`config.mk`:
```
export PLATFORM = asap7
export DESIGN_NAME = id_ex_control_pipe
export DESIGN_NICKNAME = d
export VERILOG_FILES = /design/src/rtl/id_ex_control_pipe_pkg.sv /design/src/rtl/id_ex_control_pipe_decoder.sv /design/src/rtl/id_ex_control_pipe.sv
export SDC_FILE = /design/constraint.sdc
export NUM_CORES = 1
export LEC_CHECK = 0
export ABC_CLOCK_PERIOD_IN_PS = 392
export BUFFER_PORTS_ARGS = -buffer_cell BUFx2_ASAP7_75t_R
export CAP_MARGIN = 0
export CORE_MARGIN = 1.5
export CORE_UTILIZATION = 55
export CORNER = BC
export CTS_BUF_LIST = BUFx8_ASAP7_75t_R
export DETAILED_ROUTE_END_ITERATION = 10
export PLACE_DENSITY = 0.85
export SLEW_MARGIN = 30
export SYNTH_ARGS = -nofsm -noshare
export SYNTH_HDL_FRONTEND = slang
export SYNTH_SLANG_ARGS = --single-unit
```
`constraint.sdc`:
```
# times in ps, capacitances in fF
create_clock -name clk -period 392 [get_ports clk]
set_input_delay 78.4 -clock clk [delete_from_list [all_inputs] [get_ports clk]]
set_output_delay 78.4 -clock clk [all_outputs]
set_load 10 [all_outputs]
```
`src/rtl/id_ex_control_pipe_pkg.sv`:
```
// Package for the ID-stage main control and its EX/MEM/WB control pipeline.
// Holds the opcode and func encodings, the aluOp codes and the bubble func, plus
// the per-stage control bundles and their helper functions.
// Optional feature macro: BNE_EN adds the bne decode and the branch_ne field.
package id_ex_control_pipe_pkg;

    localparam int unsigned OPCODE_BITS = 6;
    localparam int unsigned FUNC_BITS   = 6;
    localparam int unsigned ALUOP_BITS  = 2;

    // Opcodes (instr[31:26])
    localparam logic [OPCODE_BITS-1:0] OP_RTYPE = 6'b000000;
    localparam logic [OPCODE_BITS-1:0] OP_LW    = 6'b100011;
    localparam logic [OPCODE_BITS-1:0] OP_SW    = 6'b101011;
    localparam logic [OPCODE_BITS-1:0] OP_ADDI  = 6'b001000;
    localparam logic [OPCODE_BITS-1:0] OP_SLTI  = 6'b001010;
    localparam logic [OPCODE_BITS-1:0] OP_BEQ   = 6'b000100;
    localparam logic [OPCODE_BITS-1:0] OP_BNE   = 6'b000101;

    // R-type func codes (instr[5:0])
    localparam logic [FUNC_BITS-1:0] FUNC_ADD = 6'b100000;
    localparam logic [FUNC_BITS-1:0] FUNC_SUB = 6'b100010;
    localparam logic [FUNC_BITS-1:0] FUNC_AND = 6'b100100;
    localparam logic [FUNC_BITS-1:0] FUNC_NOR = 6'b100111;
    localparam logic [FUNC_BITS-1:0] FUNC_OR  = 6'b100101;
    localparam logic [FUNC_BITS-1:0] FUNC_SLT = 6'b101010;
    localparam logic [FUNC_BITS-1:0] FUNC_NOP = 6'b000000;

    // A bubble still hands the ALU decoder a well-defined ADD.
    localparam logic [FUNC_BITS-1:0] FUNC_BUBBLE = FUNC_ADD;

    // 2'b11 is reserved and never driven.
    typedef enum logic [ALUOP_BITS-1:0] {
        AluOpFunc = 2'b00,
        AluOpAdd  = 2'b01,
        AluOpSub  = 2'b10
    } alu_op_e;

    // Full control bundle held in the EX stage.
    typedef struct packed {
        alu_op_e              alu_op;
        logic [FUNC_BITS-1:0] func;
        logic                 reg_dst;
        logic                 alu_src;
        logic                 mem_read;
        logic                 mem_write;
        logic                 branch;
`ifdef BNE_EN
        logic                 branch_ne;
`endif
        logic                 reg_write;
        logic                 mem_to_reg;
    } ex_ctrl_t;

    // Controls still needed once the instruction has left EX.
    typedef struct packed {
        logic mem_read;
        logic mem_write;
        logic branch;
`ifdef BNE_EN
        logic branch_ne;
`endif
        logic reg_write;
        logic mem_to_reg;
    } mem_ctrl_t;

    typedef struct packed {
        logic reg_write;
        logic mem_to_reg;
    } wb_ctrl_t;

    function automatic ex_ctrl_t bubble_ctrl();
        ex_ctrl_t c;
        c      = '0;
        c.func = FUNC_BUBBLE;
        return c;
    endfunction

    function automatic mem_ctrl_t to_mem(input ex_ctrl_t e);
        mem_ctrl_t m;
        m.mem_read   = e.mem_read;
        m.mem_write  = e.mem_write;
        m.branch     = e.branch;
`ifdef BNE_EN
        m.branch_ne  = e.branch_ne;
`endif
        m.reg_write  = e.reg_write;
        m.mem_to_reg = e.mem_to_reg;
        return m;
    endfunction

    function automatic wb_ctrl_t to_wb(input mem_ctrl_t m);
        wb_ctrl_t w;
        w.reg_write  = m.reg_write;
        w.mem_to_reg = m.mem_to_reg;
        return w;
    endfunction

    function automatic logic is_legal_func(input logic [FUNC_BITS-1:0] f);
        case (f)
            FUNC_ADD, FUNC_SUB, FUNC_AND, FUNC_NOR, FUNC_OR, FUNC_SLT: return 1'b1;
            default:                                                   return 1'b0;
        endcase
    endfunction

endpackage

```
`src/rtl/id_ex_control_pipe_decoder.sv`:
```
// Main decoder: purely combinational opcode/func -> EX control bundle plus illegal flag.
// Ports:
//   opcode_i   instr[31:26]
//   func_i     instr[5:0]
//   ctrl_o     decoded control bundle (bubble when illegal or R-type nop)
//   illegal_o  unsupported opcode or R-type func
// Optional feature macro: BNE_EN decodes bne; without it bne is illegal.
module id_ex_control_pipe_decoder
    import id_ex_control_pipe_pkg::*;
(
    input  logic [OPCODE_BITS-1:0] opcode_i,
    input  logic [FUNC_BITS-1:0]   func_i,
    output ex_ctrl_t               ctrl_o,
    output logic                   illegal_o
);

    // Non-R instructions leave func at the bubble value; the ALU decoder ignores it
    // for aluOp 01/10 but still sees a defined encoding.
    always_comb begin
        ctrl_o    = bubble_ctrl();
        illegal_o = 1'b0;
        case (opcode_i)
            OP_RTYPE: begin
                if (is_legal_func(func_i)) begin
                    ctrl_o.alu_op    = AluOpFunc;
                    ctrl_o.func      = func_i;
                    ctrl_o.reg_dst   = 1'b1;
                    ctrl_o.reg_write = 1'b1;
                end else if (func_i != FUNC_NOP) begin
                    illegal_o = 1'b1;
                end
            end
            OP_LW: begin
                ctrl_o.alu_op     = AluOpAdd;
                ctrl_o.alu_src    = 1'b1;
                ctrl_o.mem_read   = 1'b1;
                ctrl_o.mem_to_reg = 1'b1;
                ctrl_o.reg_write  = 1'b1;
            end
            OP_SW: begin
                ctrl_o.alu_op    = AluOpAdd;
                ctrl_o.alu_src   = 1'b1;
                ctrl_o.mem_write = 1'b1;
            end
            OP_ADDI: begin
                ctrl_o.alu_op    = AluOpAdd;
                ctrl_o.alu_src   = 1'b1;
                ctrl_o.reg_write = 1'b1;
            end
            OP_SLTI: begin
                ctrl_o.alu_op    = AluOpSub;
                ctrl_o.alu_src   = 1'b1;
                ctrl_o.reg_write = 1'b1;
            end
            OP_BEQ: begin
                ctrl_o.alu_op = AluOpSub;
                ctrl_o.branch = 1'b1;
            end
`ifdef BNE_EN
            OP_BNE: begin
                ctrl_o.alu_op    = AluOpSub;
                ctrl_o.branch_ne = 1'b1;
            end
`endif
            default: illegal_o = 1'b1;
        endcase
    end

endmodule

```
`src/rtl/id_ex_control_pipe.sv`:
```
// ID-stage main control plus the ID/EX, EX/MEM and MEM/WB control pipeline registers.
// Per edge the priority is reset > flush > stall > normal advance. Every output is a flop.
// Ports:
//   clk, reset          clock; synchronous active-high reset
//   id_valid            ID holds a real instruction
//   id_opcode, id_func  instruction fields in ID
//   stall               load-use hazard: bubble into EX, older stages advance
//   flush               taken branch: bubble into EX and MEM, WB advances
//   ex_*                EX-stage controls (ex_illegal is a one-cycle pulse)
//   mem_*               MEM-stage controls
//   wb_*                WB-stage controls
// Optional feature macro: BNE_EN adds bne decode and the mem_branchNe output.
module id_ex_control_pipe
    import id_ex_control_pipe_pkg::*;
#(
    parameter int unsigned OP_W    = 6,
    parameter int unsigned FUNC_W  = 6,
    parameter int unsigned ALUOP_W = 2
) (
    input  logic               clk,
    input  logic               reset,
    input  logic               id_valid,
    input  logic [OP_W-1:0]    id_opcode,
    input  logic [FUNC_W-1:0]  id_func,
    input  logic               stall,
    input  logic               flush,
    output logic [ALUOP_W-1:0] ex_aluOp,
    output logic [FUNC_W-1:0]  ex_func,
    output logic               ex_regDst,
    output logic               ex_aluSrc,
    output logic               ex_illegal,
    output logic               mem_memRead,
    output logic               mem_memWrite,
    output logic               mem_branch,
`ifdef BNE_EN
    output logic               mem_branchNe,
`endif
    output logic               wb_regWrite,
    output logic               wb_memToReg
);

    ex_ctrl_t  dec_ctrl;
    logic      dec_illegal;

    ex_ctrl_t  ex_q, ex_d;
    logic      ex_illegal_q, ex_illegal_d;
    mem_ctrl_t mem_q, mem_d;
    wb_ctrl_t  wb_q, wb_d;

    id_ex_control_pipe_decoder u_decoder (
        .opcode_i  (id_opcode),
        .func_i    (id_func),
        .ctrl_o    (dec_ctrl),
        .illegal_o (dec_illegal)
    );

    always_comb begin
        ex_d         = bubble_ctrl();
        ex_illegal_d = 1'b0;
        mem_d        = to_mem(ex_q);
        wb_d         = to_wb(mem_q);
        if (flush) begin
            // Kill both the instruction leaving ID and the one leaving EX.
            mem_d = '0;
        end else if (stall) begin
            // EX takes a bubble; ID is held upstream, older stages drain normally.
        end else if (id_valid) begin
            if (dec_illegal) begin
                ex_illegal_d = 1'b1;
            end else begin
                ex_d = dec_ctrl;
            end
        end
    end

    always_ff @(posedge clk) begin
        if (reset) begin
            ex_q         <= bubble_ctrl();
            ex_illegal_q <= 1'b0;
            mem_q        <= '0;
            wb_q         <= '0;
        end else begin
            ex_q         <= ex_d;
            ex_illegal_q <= ex_illegal_d;
            mem_q        <= mem_d;
            wb_q         <= wb_d;
        end
    end

    assign ex_aluOp     = ex_q.alu_op;
    assign ex_func      = ex_q.func;
    assign ex_regDst    = ex_q.reg_dst;
    assign ex_aluSrc    = ex_q.alu_src;
    assign ex_illegal   = ex_illegal_q;
    assign mem_memRead  = mem_q.mem_read;
    assign mem_memWrite = mem_q.mem_write;
    assign mem_branch   = mem_q.branch;
`ifdef BNE_EN
    assign mem_branchNe = mem_q.branch_ne;
`endif
    assign wb_regWrite  = wb_q.reg_write;
    assign wb_memToReg  = wb_q.mem_to_reg;

endmodule

```
* Word level (Yosys, flattened, before mapping) *
Cells that the tools add are included.

word-level totals
  logic and storage cells = 56
  RAM bits = 0
  register bits = 21
  input port bits = 17
  output and inout bits = 16
  ROM bits = 0
  memories = 0
  latch bits = 0

operators by class
  divide/modulo/power cells = 0
  reductions and logical operators = 13
  add/subtract/negate cells = 0
  multipliers = 0
  shift-type cells = 0
  muxes and demuxes = 14
  equal/unequal tests = 11
  order comparisons = 0
  bitwise operators = 3

operators by type and width
  operator                                             number
  equality test 6 bit, second input constant           8
  equality test 6 x 4 -> 1 bit, second input constant  2
  OR reduction 6 bit                                   2
  two-way mux 1 bit                                    11
  OR reduction 5 bit                                   2
  OR reduction 4 bit                                   2
  OR reduction 7 bit                                   1
  equality test 6 x 3 -> 1 bit, second input constant  1
  logical NOT 6 bit                                    1
  case mux 2 bit (3 select lines)                      1
  nonzero test 6 bit                                   1
  OR reduction 3 bit                                   2
  case mux 1 bit (2 select lines)                      2
  OR reduction 2 bit                                   2
  NOT 1 bit                                            3

* Logic depth before layout (Yosys ltp) *
Gate-level depths: netlist of the first run.

  depth in word-level cells = 7
  mapped depth = 6
  depth with buffers taken out = 5

* Hierarchy *
Synthesis of the first run repeated with hierarchy kept, for this count alone.

second synthesis, totals
  cells, all modules = 130
  area, all modules = 15.426 µm²

modules (own cells, without submodules)
  module                      times used  seq. area each (µm²)  cells each  area each (µm²)
  id_ex_control_pipe          1           6.707                 80          11.197
  id_ex_control_pipe_decoder  1           0.000                 50          4.228

* Worst setup path before layout of the first run *
No wires, ideal clock.

  path type = input to register
  from = input flush
  to = register ex_q[2] (netlist bit)
  required time = 376.6 ps
  path slack = 181.0 ps
  library setup time = 15.4 ps
  stages = 6
  buffers on the path = 1
  arrival time = 195.5 ps
  cell sequence = OR2x2 -> BUFx6f -> OR4x1 -> INVx1 -> OA211x2 -> AND5x2

on the way
  cells in the longest elaborated chain, start to end = 1

RTL lines
  what                                 RTL line                  text
  from (decl)                          id_ex_control_pipe.sv:26  input logic flush,
  OR reduction 5 bit (no source line)  -
  to (signal assigned)                 id_ex_control_pipe.sv:78  ex_q <= bubble_ctrl();
  to (decl)                            id_ex_control_pipe.sv:45  ex_ctrl_t ex_q, ex_d;

Every way passes these cells.
A chain may end at the register's enable or synchronous reset.

==> results.md, run 1 <==
- Outcome: complete, no violations
- CP max stage cell: DFFHQNx1
- Post-CTS Setup Bufs: 0
- CTS Buffer Depth: 2
- Setup crit start kind: flip-flop
- P_leak: approximately 9.3 nW
- Yosys cell types: 24
- Nets: roughly 150
- Slew Viols, Final: 0
- GR Overflow Total: 0
- CP cell instances: INVx1 -> BUFx2
- Synthesized area per cell: 0.1242 µm²
- Remaining antenna violation count after routing: 0
- DP Cell Count: approximately 160
- Max Cap Viol: 0
- Residual DRC: 0
- WP data required: roughly 310 ps
- DRT Wirelength: a little under 200 µm
- Layout Cells excl Fill: ~170
- Starting density of the core: roughly three fifths
- Worst Hold Class: reg2reg
- RSZ-0062 raised after global routing: no
- Rows: 17
- Crit Path Max Fanout: 2
- Setup TNS: 0 ps
- Cts hold-fix bufs: 0
- Number of inserted diodes: 0
- Synthesized flop and latch total: 21
- Crit share post-route: between 40% and 50%
- Mapped cell area: between 10 and 15 µm²
- Register clock-pin slew on the reported worst setup and hold paths: between 10 and 15 ps
- Yosys Warn Count: 1
- Share of layout cells above drive strength 1: approximately 40%
- Routed vias/inst: 4.982
- Global-route wire length before repair: about 330 µm
- Final hold violation count: 0
- GRT Resource Usage Total: under 10%
- TritonCTS clock tree: done
- DP Wirelength: around 170 µm
- Critical path's largest stage delay: between 30 and 40 ps
- Gate Count Post-Synth: 106
- Wirelength per Cell: between 1 and 1.5 µm
- Final setup viols: 0
- Crit end category: output pin
- Via count: between 800 and 900
- Area Growth Syn to Fin: 24.14%
- H-tree depth: 1
- Worst rel slew slack: 88.87%
- Largest net degree at the start of global routing: 13
- VDD IR max: approximately 5.2 mV
- DR pass1 iterations: 2
- Port bufs: 32
- Worst slew pin tran: approximately 36 ps
- Kind of critical path: reg2out
- Critical Path AT: about 110 ps
- Core area: roughly 22 µm²
- Synth Net Count: 123
- Global placer's final weighted congestion: ~0.48
- Fill count: ~120
- Overall die width: 7.892 µm
- Initial DRC Count: 34
- Final Skew: approximately 0.53 ps
- Minimum clock period: about 190 ps
- Power Density: around 9700 mW/mm²
- Worst-Skew Late Latency: approximately 34 ps
- Number of global-route vias before repair: a little over 800
- Clock root buffer: BUFx8
- Total CTS buffers: 3
- Die ar.: 62.28 µm²
- Die Y: between 7 and 8 µm
- Seq/Total Area, Yosys: roughly 47%
- CTS sink cnt: 21
- Fmax: 5.351 GHz
- # IOs: 33
- Post-CTS sizing: 0
per-layer routing:
layer / wire length [µm] / track usage, % / vias up
M6: 0 / 0 / 0
M5: 18 / 3.079 / 0
M3: 80 / 7.652 / 45
M4: 22 / 1.652 / 15
M2: 73 / 8.046 / 393
M1: - / - / 379
M7: 0 / 0 / -
Yosys cell counts (all sizes together):
| master | instances | area share (%) |
|---|---|---|
| AND4 | 5 | 4.2 |
| OR4 | 1 | 0.78 |
| NAND3 | 1 | 1.2 |
| AND2 | 3 | 2.0 |
| DFFHQN | 21 | 47 |
| TIEHI | 1 | 0.33 |
| OA31 | 1 | 1.7 |
| OA21 | 2 | 1.6 |
| OA211 | 4 | 3.5 |
| AND3 | 8 | 5.3 |
| BUF | 9 | 5.5 |
| AND5 | 2 | 3.1 |
| NOR2 | 11 | 7.8 |
| OR2 | 1 | 0.66 |
| NAND2 | 2 | 1.3 |
| INV | 26 | 8.6 |
| AO21 | 5 | 3.3 |
| TIELO | 1 | 0.33 |
| AO22 | 1 | 1.0 |
| NOR3 | 1 | 1.2 |
sequential cells by signal (all words and copies together), names as in the netlist:
name and cells:
mem_branch 1, ex_aluSrc 1, ex_func 6, wb_memToReg 1, mem_q 2, wb_regWrite 1
ex_aluOp 2, ex_q 4, ex_illegal 1, ex_regDst 1, mem_memWrite 1
critical path, delay by kind of cell, from the launching register on:
family | cells | cell delay (ps)
buffers and inverters | 2 | 34
DFF | 1 | 39
placed cells by master, fill, tap and decap left out:
master    instances
OR2x2             1
AND5x1            1
AND2x2            3
NOR3x1            1
OA21x2            2
DFFHQNx1         21
OR4x1             1
NOR2x2            1
AND3x1            8
OA211x2           4
TIELOx1           1
AND4x2            3
AND4x1            2
TIEHIx1           1
NAND2x1           2
INVx2             1
AO22x1            1
BUFx2            32
AO21x1            5
NOR2x1           10
INVx1            26
OA31x2            1
BUFx8             3
NAND3x1           1
AND5x2            1
per-stage QoR:
step / setup slack [ps] / hold WS [ps] / area, µm² / power, mW / util, %
5_1_grt: 202.0 / 34.33 / 16.34 / 0.1626 / 73.27
4_1_cts: 204.5 / 33.45 / 16.34 / 0.1592 / 73.27
2_1_floorplan: 181.0 / 32.41 / 13.17 / 0.09431 / -
6_report: 205.1 / 33.28 / 16.34 / 0.1586 / 73.27
3_5_place_dp: 166.2 / 33.00 / 15.76 / 0.1006 / 70.65
3_3_place_gp: 167.1 / 32.80 / 15.76 / 0.1003 / 70.65
cells by family after synthesis:
family	after synthesis	synth area share, %
AOI/OAI and AO/OA	13	11.07
other	2	0.6645
and+or+nand+nor	35	27.57
DFF	21	46.51
buffers and inverters	35	14.17
area by class of cell:
type	count	area [µm²]	area share [%]
Sequential cell	21	6.124	37.47
Multi-Input combinational cell	48	5.088	31.13
Timing Repair Buffer	32	2.333	14.27
Inverter	26	1.137	6.958
Tap cell	34	0.9914	6.066
Clock buffer	3	0.5249	3.211
Tie cell	2	0.08748	0.5352
Clock inverter	1	0.05832	0.3568
path summary, 6_finish.rpt:
path	slack, ps	end	startpoint	cells after the start
min	33	mem_q[0]	ex_q[0]	1
min reg2reg	33	mem_q[0]	ex_q[0]	1
max reg2reg	337	wb_memToReg	mem_q[0]	1
max	205	mem_memRead	mem_q[0]	2
power by group:
| group | switching [mW] | total, mW | internal, mW | leakage (nW) |
|---|---|---|---|---|
| Combinational | 0.0102 | 0.0169 | 0.00669 | 5.36 |
| Sequential | 0.000143 | 0.0813 | 0.0811 | 3.44 |
| Clock | 0.0249 | 0.0604 | 0.0355 | 0.489 |
Power figures use the tool's default switching activity.
==> inputs of run 2 (changes only) <==
- ABC_CLOCK_PERIOD_IN_PS: 392 -> 190
- CORE_UTILIZATION: 55 -> 52
- PLACE_DENSITY: 0.85 -> 0.81
- clock period: 392 -> 190 ps (I/O delays scaled with it)
==> run 2 against run 1 <==
Net effect:
- sequential power increased by 110%
- clock power increased by 100%
- sequential cell count unchanged
- die area increased by 3.6%
- total power increased by 110%
- clock skew increased by 0.44 ps
- via count increased by 5.5%
- highest routed layer unchanged
- register-to-register slack got worse by 200 ps
- largest cell class unchanged
- clock-buffer cell count unchanged
==> results.md, run 2 (same netlist as run 1, synthesis figures left out) <==
- Final core utilization: roughly 69%
- Clock root buffer: BUFx8
- H-tree depth: 1
- Final Power: ~0.33 mW
- RSZ-0062 raised after global routing: no
- Worst hold margin: 11.64 ps
- Area Growth Syn to Fin: 26.47%
- Slew Viols, Final: 0
- Net Sw Frac: around 22%
- Wirelength per Cell: 1.157 µm
- Commonest non-fill, non-tap cell in the layout: BUFx2
- Number of inserted diodes: 0
- DR pass1 iterations: 2
- # IOs: 33
- Net Switching: 0.07090 mW
- Worst-Skew Late Latency: 33 ps
- Outcome: complete, no violations
- CTS sink cnt: 21
- Layout Cells excl Fill: between 150 and 200
- Post-CTS Setup Bufs: 0
- Largest net degree at the start of global routing: 12
- Global placer's final weighted congestion: between 0.4 and 0.5
- TritonCTS clock tree: done
- CP max stage cell: DFFHQNx1
- Crit share post-route: 76.52%
- Final Skew: about 0.97 ps
- P_leak: roughly 9.5 nW
- Starting density of the core: 54.53%
- Critical Path AT: between 100 and 150 ps
- Most frequent cells in the layout: BUFx2 (32), INVx1 (27), DFFHQNx1 (21)
- Core area: 24.14 µm²
- Nets: ~150
- CTS Buffer Depth: 2
- Worst Hold Class: in2reg
- Max reg flops: 6
- Post-CTS sizing: 0
- Final hold violation count: 0
- Residual DRC: 0
- Port bufs: 32
- Kind of critical path: reg2out
- WP data required: ~150 ps
- Max Cap Viol: 0
- Global-route wire length before repair: around 330 µm
- Number of global-route vias before repair: 818
- Minimum clock period: 145.4 ps
- Initial DRC Count: 5
- Placed Instance Area: 16.08 µm²
- Setup crit start kind: flip-flop
- Remaining antenna violation count after routing: 0
- Critical path's largest stage delay: 39 ps
- Fill count: 137
- Rows: 18
- Die ar.: ~64 µm²
- VDD IR max: slightly below 8 mV
- CP cell instances: INVx1 -> BUFx2
- Pint: approximately 0.26 mW
- Power Density: slightly below 20000 mW/mm²
- Final setup margin: roughly 45 ps
- Gate power share: between 10% and 20%
- DRT Wirelength: 199 µm
- Share of layout cells above drive strength 1: just under 40%
- Crit end category: output pin
- Design Area, Final: ~17 µm²
- Total CTS buffers: 3
- Register clock-pin slew on the reported worst setup and hold paths: about 11 ps
- Routed vias/inst: 5.105
- DP Worst Slack: between 8 and 9 ps
- Die Y: around 8.0 µm
- Overall die width: about 8.0 µm
- GR Overflow Total: 0
- Worst slew pin tran: roughly 36 ps
- Via count: 878
- Sequential group share of total power: ~51%
- GRT Resource Usage Total: 3.886%
- Fmax: between 6 and 7 GHz
- Worst rel slew slack: approximately nine tenths
- Setup TNS: 0 ps
- Final setup viols: 0
- DP Wirelength: approximately 180 µm
- Cts hold-fix bufs: 0
- Crit Path Max Fanout: 2
- Clock power share: 37.5%
- DP Cell Count: 168
[run 2: worst paths after layout]
| path | end | from | slack, ps | cells past startpoint |
|---|---|---|---|---|
| worst max register to register | wb_memToReg | mem_q[0] | 135 | 1 |
| worst min-delay path | wb_memToReg | reset | 12 | 2 |
| worst max-delay path | mem_memRead | mem_q[0] | 45 | 2 |
| worst min register to register | mem_branch | ex_q[2] | 33 | 1 |
[run 2: power groups by stage]
stage                     logic [mW]  registers (mW)  clock network, mW
after global placement        0.0360           0.173                  0
after floorplan               0.0219           0.173                  0
after CTS                     0.0365           0.168              0.123
final                         0.0364           0.168              0.122
after detailed placement      0.0364           0.173                  0
after global routing          0.0378           0.168              0.127
[run 2: critical path, delay by kind of cell (launching register included)]
| family | cells | cell delay, ps |
|---|---|---|
| buffers and inverters | 2 | 34 |
| flip-flops | 1 | 39 |
[run 2: layout make-up]
type | count | area (µm²) | share of cell area, %
flip-flops and latches | 21 | 6.124 | 36.78
tie cells | 2 | 0.08748 | 0.5254
well taps | 36 | 1.050 | 6.305
multi-input cells | 48 | 5.088 | 30.56
repair buffers | 35 | 2.595 | 15.59
clock inverters | 1 | 0.04374 | 0.2627
inverters | 26 | 1.137 | 6.830
clock buffers | 3 | 0.5249 | 3.152
[run 2: metal layers]
| layer | GRT usage (%) | wire length (µm) | part of all wire [%] |
|---|---|---|---|
| M2 | 7.060 | 78 | 39 |
| M3 | 7.547 | 92 | 46 |
| M4 | 1.984 | 18 | 9.0 |
| M5 | 2.520 | 10 | 5.0 |
| M6 | 0 | 0 | 0 |
| M7 | 0 | 0 | 0 |
==> inputs of run 3 (changes only) <==
- ABC_AREA: unset -> 1
- ABC_CLOCK_PERIOD_IN_PS: 190 -> 140
- CORE_UTILIZATION: 52 -> 53
- PLACE_DENSITY: 0.81 -> 0.82
- clock period: 190 -> 140 ps (I/O delays scaled with it)
==> run 3 against run 2 <==
Net effect:
- clock-buffer cell count unchanged
- total power increased by 42%
- hold slack worse by 2.7 ps
- cell area grew 14%
- first-iteration DRC count grew to 6.6 times the previous value
- register-to-register slack got worse by 61 ps
- sequential cell count unchanged
- sequential share of layout area shrank 4.6 points
- via count grew 3.5%
- critical path depth unchanged
- critical endpoint unchanged
- largest cell class unchanged
- largest power group unchanged
==> results.md, run 3 <==
- Outcome: complete, no violations
- RSZ-0062 raised after global routing: no
- Final setup margin: 6.693 ps
- DR pass1 iterations: 2
- H-tree depth: 1
- WP data required: 112 ps
- Initial DRC Count: 33
- Commonest non-fill, non-tap cell in the layout: INVx1
- DP Worst Slack: -13.80 ps
- Yosys cell types: 20
- Final core utilization: about three quarters
- Final Skew: around 0.99 ps
- R2r worst-path depth: 2
- Net Switching: about 0.11 mW
- Crit path from: mem_q[0]
- WL M2: about 73 µm
- Die Y: just over 8 µm
- Worst slew pin tran: about 47 ps
- Pint: between 0.3 and 0.4 mW
- Crit Path Max Fanout: 2
- Fmax: roughly 7.5 GHz
- Nets: between 150 and 200
- Worst r2r src: ex_q[0]
- Max Cap Viol: 0
- Rows: 18
- WHS Path Cells: 2
- Clock root buffer: BUFx8
- HP Start: id_func[2]
- WL M3: slightly below 100 µm
- Crit end category: output pin
- Number of inserted diodes: 0
- Sequential group share of total power: between 40% and 50%
- Slew Viols, Final: 0
- Synthesized flop and latch total: 21
- Placed Instance Area: roughly 18 µm²
- TritonCTS clock tree: done
- Overall die width: slightly above 8 µm
- Prevailing post-synth register cell: DFFHQNx1
- Seq/Total Area, Yosys: 42.55%
- GRT Resource Usage Total: 3.995%
- Port bufs: 32
- Final setup viols: 0
- Worst rel slew slack: 85.29%
- Kind of critical path: reg2out
- Minimum clock period: 133.3 ps
- Largest net degree at the start of global routing: 14
- Commonest cells post-synth: INVx1 (33), DFFHQNx1 (21), NOR2x1 (15)
- Largest cells by area after synthesis: DFFHQNx1 (43%), INVx1 (10%), NOR2x1 (9.1%)
- Fill count: between 100 and 150
- DP Wirelength: ~200 µm
- Ys async rst share: 0%
- Worst Hold Class: in2reg
- Cell taking the most area after synthesis: DFFHQNx1
- Final Power: roughly 0.46 mW
- Residual DRC: 0
- Setup TNS: 0 ps
- CTS Buffer Depth: 2
- Wirelength per Cell: between 1 and 1.5 µm
- Mapped cell area: around 14 µm²
- # IOs: 33
- GR Overflow Total: 0
- CTS sink cnt: 21
- DRT Wirelength: 206 µm
- P_leak: between 10 and 15 nW
- VDD IR max: between 10 and 15 mV
- Die ar.: between 60 and 70 µm²
- Clock power share: a little under two fifths
- Most frequent cells in the layout: INVx1 (33), BUFx2 (31), DFFHQNx1 (21)
- Core area: ~25 µm²
- Area Growth Syn to Fin: 32.22%
- Remaining antenna violation count after routing: 0
- Worst-Skew Late Latency: between 30 and 40 ps
- Net Sw Frac: 23.93%
- M4 wire length: 19 µm
- Total CTS buffers: 3
- Setup crit start kind: flip-flop
- Routed vias/inst: between 4 and 5
- Final hold violation count: 0
- Global placer's final weighted congestion: 0.5081
- Number of global-route vias before repair: between 900 and 1000
- Yosys Warn Count: 1
- Global-route wire length before repair: ~350 µm
- Synthesized area per cell: 0.1151 µm²
- Design Area, Final: between 15 and 20 µm²
- Via count: between 900 and 1000
- Gate Count Post-Synth: 125
- Share of layout cells above drive strength 1: between 40 and 50%
- Power Density: 24400 mW/mm²
- Crit share post-route: between 90% and 100%
- Synth Net Count: between 100 and 150
- Max reg flops: 6
- Share of the synthesized area in the top cell type: a little over two fifths
- Gate power share: a little over an eighth
- Most frequent cell after synthesis: INVx1
- Starting density of the core: a little under three fifths
- Critical Path AT: about 110 ps
- Register clock-pin slew on the reported worst setup and hold paths: 12 ps
## run 3: changes by cell type after synthesis, moves of 4 or more
cell     before  now
OA211x2       4    0
AO21x1        5    0
NAND2x1       2   11
NOR2x1       10   15
INVx1        26   33
AND3x1        8    4
## run 3: metrics by stage
step / hold slack [ps] / instances
after global routing: 8.684 / 202
after detailed placement: 33.50 / 198
final: 8.953 / 202
after floorplan: 23.21 / 125
after global placement: 32.82 / 198
after CTS: 8.870 / 202
## run 3: cell type report
class	instances	area (µm²)	area share, %
inverter	37	1.691	8.889
tap	36	1.050	5.517
clock inverter	1	0.08748	0.4598
tie	2	0.08748	0.4598
timing repair buffer	46	3.630	19.08
sequential	21	6.124	32.18
clock buffer	3	0.5249	2.759
multi-input combinational	56	5.832	30.65
## run 3: repair_timing
item | 4_1_cts | 5_1_grt
hold buffers | 0 | 0
endpoints found under the setup margin | 0 | 1
gates resized for setup | 0 | 1
setup buffers | 0 | 0
## run 3: final timing paths
check | slack, ps | end
worst max-delay path | 7 | mem_memRead
worst min-delay path | 9 | ex_func[2]
worst max register to register | 74 | mem_q[0]
worst min register to register | 33 | wb_regWrite
## run 3: cells by family after synthesis
kind of cell / synth area share [%]
AND/OR/NAND/NOR: 35.66
buffers and inverters: 16.31
AO/OA/AOI/OAI: 4.863
flip-flops: 42.55
other: 0.6079
## run 3: worst max-delay path, cell delays in order (launching register included)
cell	delay [ps]
DFFHQNx1	40
INVx1	9
BUFx3	21
## run 3: power by group through the flow
stage	combinational, mW	sequential (mW)	clock, mW
2_1_floorplan	0.0323	0.234	0
3_3_place_gp	0.0602	0.234	0
3_5_place_dp	0.0610	0.234	0
4_1_cts	0.0611	0.228	0.177
5_1_grt	0.0630	0.227	0.183
6_report	0.0608	0.227	0.176
## run 3: per-layer routing
| layer | part of all wire [%] | global-route usage [%] |
|---|---|---|
| M6 | 0 | 0 |
| M3 | 47 | 8.379 |
| M4 | 9.2 | 1.755 |
| M7 | 0 | 0 |
| M5 | 7.3 | 2.645 |
| M2 | 35 | 6.792 |
